**config.mk**
```make
export PLATFORM = ihp-sg13g2
export DESIGN_NAME = btb_update_ctrl
export DESIGN_NICKNAME = d
export VERILOG_FILES = /design/src/rtl/btb_pkg.sv /design/src/rtl/btb_upd_fifo.sv /design/src/rtl/btb_update_ctrl.sv
export SDC_FILE = /design/constraint.sdc
export NUM_CORES = 1
export LEC_CHECK = 0
export CORE_MARGIN = 20
export CORE_UTILIZATION = 62
export DETAILED_ROUTE_END_ITERATION = 10
export DONT_BUFFER_PORTS = 1
export PLACE_DENSITY = 0.82
export REMOVE_ABC_BUFFERS = 1
export SETUP_SLACK_MARGIN = 0.05
export SYNTH_ARGS = -nofsm -noshare
export SYNTH_HDL_FRONTEND = slang
export SYNTH_SLANG_ARGS = --single-unit
```
**constraint.sdc**
```tcl
create_clock -name clk -period 3.42 [get_ports clk]
set_input_delay 0.171 -clock clk [delete_from_list [all_inputs] [get_ports clk]]
set_output_delay 0.171 -clock clk [all_outputs]
set_load 0.005 [all_outputs]
```
**src/rtl/btb_pkg.sv**
```systemverilog
// Shared types and helpers for the BTB write-side scheduler.
package btb_pkg;

  localparam int unsigned BTB_IDX_W = 9;

  typedef struct packed {
    logic [63:0] pc;
    logic [63:0] dest;
    logic        uncond;
  } btb_upd_t;

  typedef enum logic {StSweep, StRun} btb_ctrl_state_e;

  // Word-aligned branch PC to BTB set index; caller truncates to its index width.
  function automatic logic [63:0] btb_index(input logic [63:0] pc, input int unsigned idx_w);
    return (pc >> 2) & ((64'd1 << idx_w) - 64'd1);
  endfunction

endpackage

```
**src/rtl/btb_upd_fifo.sv**
```systemverilog
// Small circular FIFO holding pending BTB updates; push is refused when full.
module btb_upd_fifo
  import btb_pkg::*;
#(
  parameter int unsigned QDEPTH = 4,
  localparam int unsigned PtrW = (QDEPTH > 1) ? $clog2(QDEPTH) : 1,
  localparam int unsigned CntW = $clog2(QDEPTH + 1)
) (
  input  logic            clk,
  input  logic            rst,
  input  logic            clear,
  input  logic            push,
  input  logic            pop,
  input  btb_upd_t        wdata,
  output btb_upd_t        rdata,
  output logic            full,
  output logic            empty,
  output logic [CntW-1:0] count
);

  btb_upd_t        mem_q [QDEPTH];
  logic [PtrW-1:0] wr_ptr_q;
  logic [PtrW-1:0] rd_ptr_q;
  logic [CntW-1:0] cnt_q;
  logic            do_push;
  logic            do_pop;

  function automatic logic [PtrW-1:0] ptr_inc(input logic [PtrW-1:0] ptr);
    return (ptr == PtrW'(QDEPTH - 1)) ? '0 : ptr + PtrW'(1);
  endfunction

  assign full    = (cnt_q == CntW'(QDEPTH));
  assign empty   = (cnt_q == '0);
  assign do_push = push & ~full;
  assign do_pop  = pop & ~empty;
  assign rdata   = mem_q[rd_ptr_q];
  assign count   = cnt_q;

  always_ff @(posedge clk or posedge rst) begin
    if (rst) begin
      wr_ptr_q <= '0;
      rd_ptr_q <= '0;
      cnt_q    <= '0;
    end else if (clear) begin
      wr_ptr_q <= '0;
      rd_ptr_q <= '0;
      cnt_q    <= '0;
    end else begin
      if (do_push) wr_ptr_q <= ptr_inc(wr_ptr_q);
      if (do_pop)  rd_ptr_q <= ptr_inc(rd_ptr_q);
      cnt_q <= cnt_q + CntW'(do_push) - CntW'(do_pop);
    end
  end

  always_ff @(posedge clk) begin
    if (do_push) mem_q[wr_ptr_q] <= wdata;
  end

endmodule

```
**src/rtl/btb_update_ctrl.sv**
```systemverilog
// BTB write-port scheduler: post-reset/flush invalidation sweep, then FIFO-ordered updates
// drained into predict-idle cycles, with a starvation cap forcing a write.
module btb_update_ctrl
  import btb_pkg::*;
#(
  parameter int unsigned IDX_W      = BTB_IDX_W,
  parameter int unsigned QDEPTH     = 4,
  parameter int unsigned STARVE_MAX = 8,
  localparam int unsigned CntW      = $clog2(QDEPTH + 1),
  localparam int unsigned StarveW   = $clog2(STARVE_MAX + 1)
) (
  input  logic             clk,
  input  logic             rst,
  input  logic             clkEn,
  input  logic             flushReq,
  input  logic             predActive,
  input  logic             aValid,
  output logic             aReady,
  input  logic [63:0]      aPc,
  input  logic [63:0]      aDest,
  input  logic             aUncond,
  input  logic             bValid,
  output logic             bReady,
  input  logic [63:0]      bPc,
  input  logic [63:0]      bDest,
  input  logic             bUncond,
  output logic             btbWrEn,
  output logic [IDX_W-1:0] btbWrIdx,
  output logic [63:0]      btbWrPc,
  output logic [63:0]      btbWrDest,
  output logic             btbWrUncond,
  output logic             btbWrValid,
  output logic             busy,
  output logic [CntW-1:0]  qCount
);

  btb_ctrl_state_e state_q, state_d;
  logic [IDX_W-1:0]   sweep_idx_q, sweep_idx_d;
  logic [StarveW-1:0] starve_q, starve_d;

  logic       run_en;
  logic       sweep_wr;
  logic       starve_hit;
  logic       push;
  logic       pop;
  logic       fifo_full;
  logic       fifo_empty;
  btb_upd_t   upd_in;
  btb_upd_t   upd_head;

  logic             wr_en_q;
  logic [IDX_W-1:0] wr_idx_q;
  logic [63:0]      wr_pc_q;
  logic [63:0]      wr_dest_q;
  logic             wr_uncond_q;
  logic             wr_valid_q;

  assign run_en     = (state_q == StRun) & clkEn & ~flushReq;
  assign sweep_wr   = (state_q == StSweep) & ~flushReq;
  assign starve_hit = (starve_q == StarveW'(STARVE_MAX));
  assign upd_in     = aValid ? '{pc: aPc, dest: aDest, uncond: aUncond}
                             : '{pc: bPc, dest: bDest, uncond: bUncond};

  btb_upd_fifo #(
    .QDEPTH (QDEPTH)
  ) u_fifo (
    .clk   (clk),
    .rst   (rst),
    .clear (clkEn & flushReq),
    .push  (push),
    .pop   (pop),
    .wdata (upd_in),
    .rdata (upd_head),
    .full  (fifo_full),
    .empty (fifo_empty),
    .count (qCount)
  );

  always_ff @(posedge clk or posedge rst) begin
    if (rst) begin
      state_q     <= StSweep;
      sweep_idx_q <= '0;
      starve_q    <= '0;
    end else if (clkEn) begin
      state_q     <= state_d;
      sweep_idx_q <= sweep_idx_d;
      starve_q    <= starve_d;
    end
  end

  always_comb begin
    state_d     = state_q;
    sweep_idx_d = sweep_idx_q;
    starve_d    = starve_q;
    if (flushReq) begin
      state_d     = StSweep;
      sweep_idx_d = '0;
      starve_d    = '0;
    end else begin
      unique case (state_q)
        StSweep: begin
          sweep_idx_d = sweep_idx_q + IDX_W'(1);
          starve_d    = '0;
          if (sweep_idx_q == '1) state_d = StRun;
        end
        StRun: begin
          if (pop || fifo_empty) starve_d = '0;
          else if (predActive && !starve_hit) starve_d = starve_q + StarveW'(1);
        end
        default: state_d = StSweep;
      endcase
    end
  end

  always_comb begin
    busy   = (state_q == StSweep);
    aReady = run_en & ~fifo_full;
    bReady = aReady & ~aValid;
    push   = (aValid & aReady) | (bValid & bReady);
    pop    = run_en & ~fifo_empty & (~predActive | starve_hit);
  end

  // Data fields load only on a write so a held strobe keeps its payload under clkEn=0.
  always_ff @(posedge clk or posedge rst) begin
    if (rst) begin
      wr_en_q     <= 1'b0;
      wr_idx_q    <= '0;
      wr_pc_q     <= '0;
      wr_dest_q   <= '0;
      wr_uncond_q <= 1'b0;
      wr_valid_q  <= 1'b0;
    end else if (clkEn) begin
      wr_en_q <= sweep_wr | pop;
      if (sweep_wr) begin
        wr_idx_q    <= sweep_idx_q;
        wr_pc_q     <= '0;
        wr_dest_q   <= '0;
        wr_uncond_q <= 1'b0;
        wr_valid_q  <= 1'b0;
      end else if (pop) begin
        wr_idx_q    <= IDX_W'(btb_index(upd_head.pc, IDX_W));
        wr_pc_q     <= upd_head.pc;
        wr_dest_q   <= upd_head.dest;
        wr_uncond_q <= upd_head.uncond;
        wr_valid_q  <= 1'b1;
      end
    end
  end

  assign btbWrEn     = wr_en_q;
  assign btbWrIdx    = wr_idx_q;
  assign btbWrPc     = wr_pc_q;
  assign btbWrDest   = wr_dest_q;
  assign btbWrUncond = wr_uncond_q;
  assign btbWrValid  = wr_valid_q;

endmodule

```
# == Word-level counts from Yosys, hierarchy flattened ==
# Memories as Yosys holds them, arrays and structs flattened.
# Index checks and enable logic that the tools add are counted.
# word_totals
word_cells,86
mem_count,1
in_bits,265
output_inout_bits,146
register_bits,161
mem_bits_rw,516
# op_classes
mux,29
eq_ne,7
n_bitwise,21
reduce_logical,10
addsub,6
# mem_list
memory,depth,word_bits,rd,rd_ports_with_merged_regs,write_ports,line,source
u_fifo.mem_q,4,129,1,0,1,btb_upd_fifo.sv:21,btb_upd_t mem_q [QDEPTH];
# ops
operator,count
$mux W64,4
$mux W129,1
$mux W9,4
$and A1 B1 Y1,12
$mux W2,6
$mux W4,3
$add A9 B1 Y9 const B,1
$eq A9 B9 Y1 const B,1
$mux W1,9
$pmux W4 S2,1
$not A1 Y1,6
$reduce_and A2 Y1,3
$reduce_bool A2 Y1,3
$add A2 B1 Y2 const B,2
$add A4 B1 Y4 const B,1
$eq A2 B2 Y1 const B,2
$eq A4 B4 Y1 const B,1
$ne A4 B2 Y1 const B,1
$add A3 B1 Y3,1
$eq A3 B3 Y1 const B,1
$logic_not A3 Y1,1
$mux W3,1
$or A1 B1 Y1,3
$sub A3 B1 Y3,1
4 further kinds,4

# == Logic depth before layout (Yosys ltp) ==
# Gate-level depths: netlist of run 1.
# depth
ltp_word,10
ltp_mapped,11
depth_no_buf,5

# == Modules after synthesis ==
# Synthesis of run 1 repeated with hierarchy kept, for this count alone.
# unflattened
cells_unflattened,2057
area_unflattened_um2,58523.1
# by_module_without_submodules
mod,n_inst,cells_per_inst,area_per_inst_um2,seq_area_each_um2
btb_upd_fifo,1,1312,42867.0,25621.1
btb_update_ctrl,1,745,15656.1,7544.3

# == Worst setup path after synthesis of run 1 ==
# OpenSTA, ideal clock, no wires.
# synth_timing
path_kind,input-to-reg
from,in flushReq
to,mem u_fifo.mem_q[0][10] (netlist name)
setup_time_ps,130
arrival_time_ps,1113
n_path_buf,6
cell_stages,10
path_slack_ps,2177
required_time_ps,3290
path_cell_list,buf_8 > nand3b_1 > buf_4 > a21oi_2 > buf_8 > nand4_1 > buf_8 > buf_16 > buf_16 > o21ai_1
# synth_between
elab_chain_cells,9
word_cells_on_any_way,10
classes_between,mux (2); bitwise (8)
# synth_lines
item,line,source
from (decl),btb_update_ctrl.sv:15,"input logic flushReq,"
$not A1 Y1 *,btb_update_ctrl.sv:58,assign run_en = (state_q == StRun) & clkEn & ~flushReq;
$and A1 B1 Y1 *,btb_update_ctrl.sv:58,
$and A1 B1 Y1 *,btb_update_ctrl.sv:117,aReady = run_en & ~fifo_full;
named net aReady,btb_update_ctrl.sv:18,"output logic aReady,"
$and A1 B1 Y1,btb_update_ctrl.sv:118,bReady = aReady & ~aValid;
$and A1 B1 Y1,btb_update_ctrl.sv:119,push = (aValid & aReady) | (bValid & bReady);
$or A1 B1 Y1 *,btb_update_ctrl.sv:119,
$and A1 B1 Y1 *,btb_upd_fifo.sv:34,assign do_push = push & ~full;
$mux W1 *,btb_upd_fifo.sv:56,if (do_push) mem_q[wr_ptr_q] <= wdata;
$mux W1 (not written as such) *,btb_upd_fifo.sv:56,
to (decl),btb_upd_fifo.sv:21,
# The timed path passes the listed nets; every way through them passes the cells marked *.

# == Worst setup path in the final report of run 1 ==
# layout_timing
from,reg state_q
to,mem u_fifo.mem_q[2][46] (netlist name)
# layout_between
elab_chain_cells,9
word_cells_on_any_way,10
classes_between,mux (2); bitwise (8)
# layout_lines
item,line,source
from (decl),btb_update_ctrl.sv:37,"btb_ctrl_state_e state_q, state_d;"
from (signal assigned),btb_update_ctrl.sv:81,state_q <= StSweep;
from (signal assigned),btb_update_ctrl.sv:85,state_q <= state_d;
$and A1 B1 Y1 * (2 in a row),btb_update_ctrl.sv:58,
$and A1 B1 Y1 *,btb_update_ctrl.sv:117,
named net aReady,btb_update_ctrl.sv:18,
$and A1 B1 Y1,btb_update_ctrl.sv:118,
$and A1 B1 Y1,btb_update_ctrl.sv:119,
$or A1 B1 Y1 *,btb_update_ctrl.sv:119,
$and A1 B1 Y1 *,btb_upd_fifo.sv:34,
$mux W1 *,btb_upd_fifo.sv:56,
$mux W1 (not written as such) *,btb_upd_fifo.sv:56,
# Marks and branches as above.

==> impl_metrics.toml, run 1 <==
[synthesis]
synth.distinct_cells = 31
synthMuxAreaShare_pct = 8.46
yosys_warnings = 1
synth_xor_area_share_pct = 0.225
yosysTopAreaCell = "dfrbpq_1"
yosysSeqAreaShare_pct = 57.1
ys_ff_latch = 677
synth_comb_area_leader = "compound AO/OA/AOI/OAI gates"
synth_compound_area_share_pct = 13.0
synth_area_mm2 = 0.0581
syn_avg_cell_area_um2 = 20.2
syn-instance-count = 2874
yosys-top-cells-area = "dfrbpq_1 (57%), o21ai_1 (10%), mux4_1 (8.5%)"
synth_simple_gate_area_share_pct = 11.4
synth.top_cell.area_share_pct = 57.1

[global_routing]
grt_pass1_vias = 22400
grt_pass1_wl_um = 165000
overflow = 0
antenna_found_initial = 0
grt_use_total_pct = 11.5
grt_max_degree = 262

[sta]
period_minus_slack_ns = 2.30
slew_viol_final = 0
hold_viol_final = 0
finalSetupViolCount = 0
skew_ns = 0.0133
period_share_pct = 67.4
worst_slew_pin_slew_ns = 0.730
rsz0062_at_grt = "no"
whs_ns = 0.0840
drv_fanout = 1
relSlewSlack_pct = 70.9
setup_slack_ns = 1.12
max_freq_mhz = 434

[critical_path]
required_ns = 3.63
critPathMaxFanout = 8
path_class = "reg -> reg"
critPathCaptureType = "flip-flop"
crit_slowest_cell = "nand4_1"
max_stage_delay_ns = 0.51
path_cells = "nand3b_1, a21oi_2, nand4_1, buf_2, buf_2, buf_1, buf_1, nand2_1, o21ai_1"
r2r_end = "u_fifo.mem_q[2][46]"
crit_path_start_kind = "flip-flop"
timing.rr.start = "state_q"
reg2regPathDepth = 9
rrSetupSlack_ns = 1.12
cp.arrival_ns = 2.51

[detailed_routing]
wl_per_cell_um = 30.4
drc = 0
dr_total_vias = 22300
wirelength_um = 109000
via_per_inst = 6.25
drt-pass1-iter-count = 5
drtIter0Drc = 1224
ant_nets = 0

[clock_tree]
cts-root-buf = "buf_16"
tritoncts = "built"
cts_buffer_depth = 3
numCtsBuffers = 102
cts.sinks = 677
clk_pin_slew_ns = 0.02
cts-htree-levels = 4
cts_setup_buffers = 0
clock_latency_ns = 0.34

[floorplan]
die_w_um = 346
coreArea_mm2 = 0.0925
ios = 411
rows = 80
die_area_mm2 = 0.120
taps = 0
die_h_um = 346
initial_core_util_pct = 62.8

[final_layout]
drive_gt1_share_pct = 3.89
final_common_cell = "dfrbpq_1"
antenna_cells = 0
final_cell_mix = "dfrbpq_1 (677), o21ai_1 (667), nand2_1 (648), tiehi (516), buf_1 (279)"
area_growth_pct = 10.8
layout.nets = 3831
post-route-util_pct = 69.6

[power_and_ir_drop]
total_power_w = 0.0192
p_int_w = 0.0163
p_sw_w = 0.00291
p_per_area_mw_per_mm2 = 298
pwr-share-comb_pct = 3.6
p_seq_share_pct = 59.0
swShare_pct = 15.1
vdd_drop_max_v = 0.00526
pwr-share-clk_pct = 37.4
power.leakage_nw = 2200

[run_status]
violations = "max-fanout violations"
outcome = "complete, but fails checks"

[worst_hold_path]
hp-start = "aDest[22]"
worst_hold_path.endpoint = "u_fifo.mem_q[0][23]"
hold_path_class = "in -> reg"
holdPathStages = 2

[placement]
globalplace.congestion = 0.585
hpwlAfterDp_um = 81900
port-buffer-count = 0
dpl_worst_slack_ns = 1.17

[flow_run]
maxCapViolations = 0
==> worst max-delay path by stage <==
stage	startpoint	to	slack [ns]	cells past startpoint
CTS	state_q	u_fifo.mem_q[3][114]	1.09	9
detailed placement	state_q	u_fifo.mem_q[3][31]	1.17	9
floorplan	state_q	u_fifo.mem_q[0][0]	-4.49	4
finish	state_q	u_fifo.mem_q[2][46]	1.12	9
global placement	state_q	u_fifo.mem_q[3][31]	1.24	9
global route	state_q	u_fifo.mem_q[3][66]	0.92	9
==> Yosys cell counts <==
master and instances:
nor2_1 22, xnor2_1 8, nand3_1 10, nand3b_1 2, buf_8 69, a221oi_1 2
nand2_1 648, dfrbpq_1 677, nor4_1 1, a21o_1 15, and4_1 1, or4_1 1
inv_1 149, a21oi_1 137, nor4_2 2, a22oi_1 2, xor2_1 1, mux4_1 129
buf_4 34, nor2b_1 134, buf_16 47, tiehi 1, buf_2 33, nand4_1 17
nand2b_1 6, nand2_2 1, or2_1 3, a21oi_2 2, o21ai_1 667, buf_1 48
nor3_1 5
==> power by group through the flow <==
stage               logic, W  registers (W)  clock network, W
CTS                 0.000680         0.0113           0.00719
global route        0.000776         0.0113           0.00747
global placement    0.000639         0.0114                 0
detailed placement  0.000667         0.0114                 0
floorplan           0.000511         0.0114                 0
finish              0.000697         0.0113           0.00717
==> timing repair <==
| action | 4_1_cts | 5_1_grt |
|---|---|---|
| hold endpoints to repair | 9 | 0 |
| hold buffers | 5 | 0 |
| setup endpoints to repair | 0 | 0 |
| resized for setup | 0 | 0 |
==> final cells by class <==
class                   instances  area (um2)
multi-input cells            1816       19200
flip-flops and latches        677       33200
fillers                      3903       28100
inverters                     149         811
tie cells                     516        3740
clock buffers                 114        5150
repair buffers                304        2310
==> worst max-delay path: cells and delay by family, from the launching register on <==
kind,cells,cell delay [ns]
and+or+nand+nor,3,0.89
buffers and inverters,4,0.70
AOI/OAI and AO/OA,2,0.35
DFF,1,0.23
==> per-stage QoR <==
step,setup TNS [ns],std cells,area [um2]
3_5_place_dp,0,3457,59200
6_report,0,3576,64400
4_1_cts,0,3576,64400
5_1_grt,0,3576,64400
3_3_place_gp,0,3457,59200
2_1_floorplan,-2507.09,3158,56900
==> registers in the layout, summed over array words and instances, names as in the netlist, 2 cells and up <==
register         cells
u_fifo.mem_q       516
btbWrPc             64
u_fifo.rd_ptr_q      2
btbWrDest           64
starve_q             4
u_fifo.wr_ptr_q      2
u_fifo.count         3
sweep_idx_q          9
btbWrIdx             9
==> per-layer routing <==
layer   GRT usage, %  vias to the layer above  routed length [um]  share of wire [%]
Metal2          29.2                    10500               59100                 54
Metal1             -                    11300                   -                  -
Metal3          17.7                      551               46500                 43
Metal5             0                        -                  47              0.043
Metal4         0.232                        6                3140                2.9
==> kinds of logic (layout without fill, tap and decap cells) <==
logic type	after synthesis	in the layout
AND/OR/NAND/NOR	853	853
AO/OA/AOI/OAI	825	825
flip-flops	677	677
buffers and inverters	380	567
multiplexers	129	129
XOR/XNOR	9	9
other	1	516
Note: power is estimated with default switching activity, not from simulation.
==> inputs of run 2 (changes only) <==
==> constraint.sdc (replaced) <==
create_clock -name clk -period 2.38 [get_ports clk]
set_input_delay 0.119 -clock clk [delete_from_list [all_inputs] [get_ports clk]]
set_output_delay 0.119 -clock clk [all_outputs]
set_load 0.005 [all_outputs]
==> run 2 against run 1 <==
Compared with the run above:
- non-clock buffer count increased by 100
- critical path depth unchanged
- cell area up 2.4%
- combinational power is 59% higher
- sequential cell count unchanged
- utilization increased by 1.7 points
- sequential power is 44% higher
- clock skew increased by 0.012 ns
- the flow still finishes with violations (max-fanout violations)
- global-route usage increased by 0.35 points
==> impl_metrics.toml, run 2 (synthesized netlist as in run 1, its figures left out) <==
[detailed_routing]
wl_per_cell_um = 30.6
wirelength_um = 113000
dr_total_vias = 23000
via_per_inst = 6.26
drc = 0
drtIter0Drc = 1444
ant_nets = 0
drt-pass1-iter-count = 5

[clock_tree]
clock_latency_ns = 0.35
cts-root-buf = "buf_16"
cts_resized = 0
cts-htree-levels = 4
cts.sinks = 677
cts_buffer_depth = 3
numCtsBuffers = 102
tritoncts = "built"
clk_pin_slew_ns = 0.02

[floorplan]
coreArea_mm2 = 0.0925
die_h_um = 346
taps = 0
ios = 411
initial_core_util_pct = 62.8
die_area_mm2 = 0.120
die_w_um = 346
rows = 80

[final_layout]
final_common_cell = "dfrbpq_1"
area_growth_pct = 13.5
drive_gt1_share_pct = 4.13
top_register = "u_fifo.mem_q"
final_cell_area_mm2 = 0.0659
final_cells = 3676
final_cell_mix = "dfrbpq_1 (677), o21ai_1 (667), nand2_1 (648), tiehi (516), buf_1 (287)"
post-route-util_pct = 71.3
antenna_cells = 0
layout.nets = 3931
largest_register_ffs = 516

[placement]
dp_cells = 3477
hpwlAfterDp_um = 83400
post_dp_cell_area_mm2 = 0.0594
globalplace.congestion = 0.587
port-buffer-count = 0
dpl_worst_slack_ns = 0.485

[sta]
setup_slack_ns = 0.260
relSlewSlack_pct = 81.6
skew_ns = 0.0254
period_minus_slack_ns = 2.12
rsz0062_at_grt = "no"
max_freq_mhz = 472
setup-tns-final_ns = 0
drv_fanout = 1
finalSetupViolCount = 0
period_share_pct = 89.1
slew_viol_final = 0
hold_viol_final = 0
worst_slew_pin_slew_ns = 0.461

[critical_path]
r2r_end = "u_fifo.mem_q[2][26]"
reg2regPathDepth = 9
critPathMaxFanout = 8
crit_path_start_kind = "flip-flop"
required_ns = 2.60
path_class = "reg -> reg"
rrSetupSlack_ns = 0.26
critPathCaptureType = "flip-flop"
cp.arrival_ns = 2.34
timing.rr.start = "state_q"

[global_routing]
overflow = 0
antenna_found_initial = 0
grt_max_degree = 262
grt_use_total_pct = 11.8
grt_pass1_vias = 22900
grt_pass1_wl_um = 170000

[worst_hold_path]
holdPathStages = 3
hold_path_class = "in -> reg"
worst_hold_path.endpoint = "u_fifo.mem_q[2][32]"
hp-start = "aValid"

[flow_run]
maxCapViolations = 0

[run_status]
violations = "max-fanout violations"
outcome = "complete, but fails checks"

[power_and_ir_drop]
power.leakage_nw = 2140
p_per_area_mw_per_mm2 = 420
vdd_drop_max_v = 0.0147
==> run 2: cell count changes in the layout (fill, tap and decap cells not counted), sizes merged <==
cell         delta
dlygate4sd3    +79
buf            +21
==> run 2: worst max path at each step <==
| stage | slack [ns] | cells past startpoint | to | from |
|---|---|---|---|---|
| global placement | 0.63 | 7 | u_fifo.mem_q[0][98] | state_q |
| global route | 0.15 | 9 | u_fifo.mem_q[2][26] | state_q |
| CTS | 0.32 | 9 | u_fifo.mem_q[2][12] | state_q |
| floorplan | -5.53 | 4 | u_fifo.mem_q[0][0] | state_q |
| finish | 0.26 | 9 | u_fifo.mem_q[2][26] | state_q |
| detailed placement | 0.49 | 7 | u_fifo.mem_q[0][81] | state_q |
==> run 2: power breakdown <==
part	internal, W	total (W)	switching [W]
combinational	0.000475	0.00111	0.000637
clock	0.00691	0.0103	0.00339
sequential	0.0161	0.0163	0.000184
==> run 2: critical path, cell delays in order, from the launching register on <==
cell and delay, ns:
dfrbpq_1 0.23, nand3b_1 0.27, a21oi_2 0.28, nand4_1 0.21, buf_4 0.15, buf_2 0.15, buf_1 0.19, nand2_1 0.07
o21ai_1 0.05, dlygate4sd3_1 0.38
==> run 2: routing by layer <==
layer / track usage (%) / wire [um] / share of wire (%)
Metal2: 30.4 / 61400 / 54
Metal3: 18.0 / 47300 / 42
Metal5: 0 / 0 / 0
Metal4: 0.242 / 4030 / 3.6
==> run 2: timing repair <==
item,in CTS,in global routing
hold buffers,46,38
hold endpoints to repair,74,78
setup buffers,0,0
==> run 2: final cells by class <==
cell class | count | area [um2]
Clock buffer | 114 | 5150
Sequential cell | 677 | 33200
Multi-Input combinational cell | 1816 | 19200
Inverter | 149 | 811
Timing Repair Buffer | 404 | 3870
Fill cell | 3770 | 26500
Tie cell | 516 | 3740
==> run 2: stage by stage <==
stage / hold WS (ns) / total power, W
5_1_grt: -0.0111 / 0.0283
2_1_floorplan: 0.193 / 0.0171
4_1_cts: 0.0000418 / 0.0277
6_report: 0.0187 / 0.0277
3_3_place_gp: 0.210 / 0.0173
3_5_place_dp: 0.216 / 0.0174
==> inputs of run 3 (changes only) <==
--- a/config.mk
+++ b/config.mk
@@ -6,10 +6,10 @@
 export NUM_CORES = 1
 export LEC_CHECK = 0
 export CORE_MARGIN = 20
-export CORE_UTILIZATION = 62
+export CORE_UTILIZATION = 56
 export DETAILED_ROUTE_END_ITERATION = 10
 export DONT_BUFFER_PORTS = 1
-export PLACE_DENSITY = 0.82
+export PLACE_DENSITY = 0.78
 export REMOVE_ABC_BUFFERS = 1
 export SETUP_SLACK_MARGIN = 0.05
 export SYNTH_ARGS = -nofsm -noshare
==> constraint.sdc (replaced) <==
create_clock -name clk -period 1.83 [get_ports clk]
set_input_delay 0.0915 -clock clk [delete_from_list [all_inputs] [get_ports clk]]
set_output_delay 0.0915 -clock clk [all_outputs]
set_load 0.005 [all_outputs]
==> run 3 against run 2 <==
Compared with the run above:
- the run still ends with max-fanout violations unresolved
- critical path depth is 1 lower
- hold slack got worse by 0.00061 ns
- wire length decreased by 2.6%
- cell area rose by 2.1%
- register-to-register slack got worse by 0.06 ns
- utilization shrank 5.4 points
- clock skew decreased by 0.016 ns
==> impl_metrics.toml, run 3 (synthesized netlist as in run 1, its figures left out) <==
[clock_tree]
numCtsBuffers = 102
clock_latency_ns = 0.35
cts-root-buf = "buf_16"
cts.sinks = 677
cts_buffer_depth = 3
tritoncts = "built"
cts-htree-levels = 4
clk_pin_slew_ns = 0.03

[detailed_routing]
dr_total_vias = 21900
drtIter0Drc = 975
via_per_inst = 5.82
drc = 0
drt-pass1-iter-count = 4
wirelength_um = 110000
ant_nets = 0
wl_per_cell_um = 29.2

[global_routing]
grt_use_metal3_pct = 19.1
grt_use_total_pct = 10.7
antenna_found_initial = 0
busiest_layer = "Metal2"
grt_max_degree = 262
grt_pass1_wl_um = 167000
metal4_usage_pct = 0.0160
overflow = 0
use_metal2_pct = 24.1
grt_pass1_vias = 23200

[placement]
hpwlAfterDp_um = 81800
dp_cells = 3521
globalplace.congestion = 0.578
port-buffer-count = 0

[run_status]
outcome = "complete, but fails checks"
violations = "max-fanout violations"

[floorplan]
ios = 411
coreArea_mm2 = 0.102
die_w_um = 362
die_area_mm2 = 0.131
die_h_um = 362
taps = 0
rows = 84
initial_core_util_pct = 56.9

[flow_run]
maxCapViolations = 0

[final_layout]
final_cell_mix = "dfrbpq_1 (677), o21ai_1 (667), nand2_1 (647), tiehi (516), buf_1 (247)"
final_cells = 3755
layout.nets = 4010
drive_gt1_share_pct = 6.42
antenna_cells = 0
final_common_cell = "dfrbpq_1"
area_growth_pct = 15.9
largest_register_ffs = 516
top_register = "u_fifo.mem_q"

[sta]
rsz0062_at_grt = "no"
skew_ns = 0.00971
worst_slew_pin_slew_ns = 0.426
period_share_pct = 89.3
setup-tns-final_ns = 0
period_minus_slack_ns = 1.63
drv_fanout = 1
hold_viol_final = 0
relSlewSlack_pct = 83.0
max_freq_mhz = 612
finalSetupViolCount = 0
slew_viol_final = 0
whs_ns = 0.0181

[worst_hold_path]
worst_hold_path.endpoint = "u_fifo.mem_q[2][32]"
hold_path_class = "in -> reg"
hp-start = "aValid"
holdPathStages = 2

[critical_path]
reg2regPathDepth = 8
path_cells = "nor2b_1, a21oi_2, nand4_1, buf_1, buf_2, buf_1, buf_2, o21ai_1"
crit_path_start_kind = "flip-flop"
cp.arrival_ns = 1.84
max_stage_delay_ns = 0.26
path_class = "reg -> reg"
timing.rr.start = "u_fifo.count[1]"
r2r_end = "u_fifo.mem_q[3][12]"
crit_slowest_cell = "dfrbpq_1"
rrSetupSlack_ns = 0.20
required_ns = 2.04
critPathCaptureType = "flip-flop"
critPathMaxFanout = 8

[power_and_ir_drop]
vdd_drop_max_v = 0.0112
p_per_area_mw_per_mm2 = 536
total_power_w = 0.0361
power.leakage_nw = 2670
[run 3: cell count changes in the layout (fill, tap and decap cells not counted), sizes merged]
cell / previous run / this run
buf: 434 / 482
dlygate4sd3: 84 / 115
[run 3: critical path: cells and delay by family, from the launching register on]
family | cells | cell delay [ns]
AO/OA/AOI/OAI | 2 | 0.32
buffers and inverters | 4 | 0.59
flip-flops | 1 | 0.26
AND/OR/NAND/NOR | 2 | 0.33
[run 3: through the flow]
stage                     instance area (um2)  utilization, %  worst slack (ns)
final                                   67300            65.9             0.197
after global routing                    67300            65.9            0.0311
after floorplan                         56900               -             -6.08
after CTS                               67200            65.9             0.127
after detailed placement                60200            59.0            0.0487
after global placement                  60200            59.0             0.230
[run 3: worst max-delay path by stage]
| stage | start | to |
|---|---|---|
| after floorplan | state_q | u_fifo.mem_q[0][0] |
| after global placement | aValid | u_fifo.mem_q[1][59] |
| after detailed placement | aValid | u_fifo.mem_q[3][12] |
| after CTS | u_fifo.count[1] | u_fifo.mem_q[3][12] |
| after global routing | u_fifo.count[1] | u_fifo.mem_q[3][12] |
| final | u_fifo.count[1] | u_fifo.mem_q[3][12] |
[run 3: cell type report]
class	instances	area, um2
Inverter	149	811
Fill cell	4546	34800
Sequential cell	677	33200
Timing Repair Buffer	483	5220
Tie cell	516	3740
Clock buffer	114	5150
Multi-Input combinational cell	1816	19200
[run 3: what timing repair did]
action | 4_1_cts | 5_1_grt
endpoints found under the hold margin | 219 | 1
endpoints found under the setup margin | 0 | 24
setup buffers | 0 | 3
hold buffers | 114 | 1
resized for setup | 0 | 2
[run 3: power breakdown]
part,switching [W],internal [W]
combinational,0.000800,0.000672
clock,0.00446,0.00899
sequential,0.000227,0.0209
total,0.00548,0.0306
[run 3: metal layers]
metal | part of all wire, % | vias to the layer above | routed length, um
Metal5 | 0 | - | 0
Metal4 | 1.4 | 0 | 1510
Metal3 | 49 | 279 | 54000
Metal2 | 49 | 9888 | 54200
Metal1 | - | 11700 | -
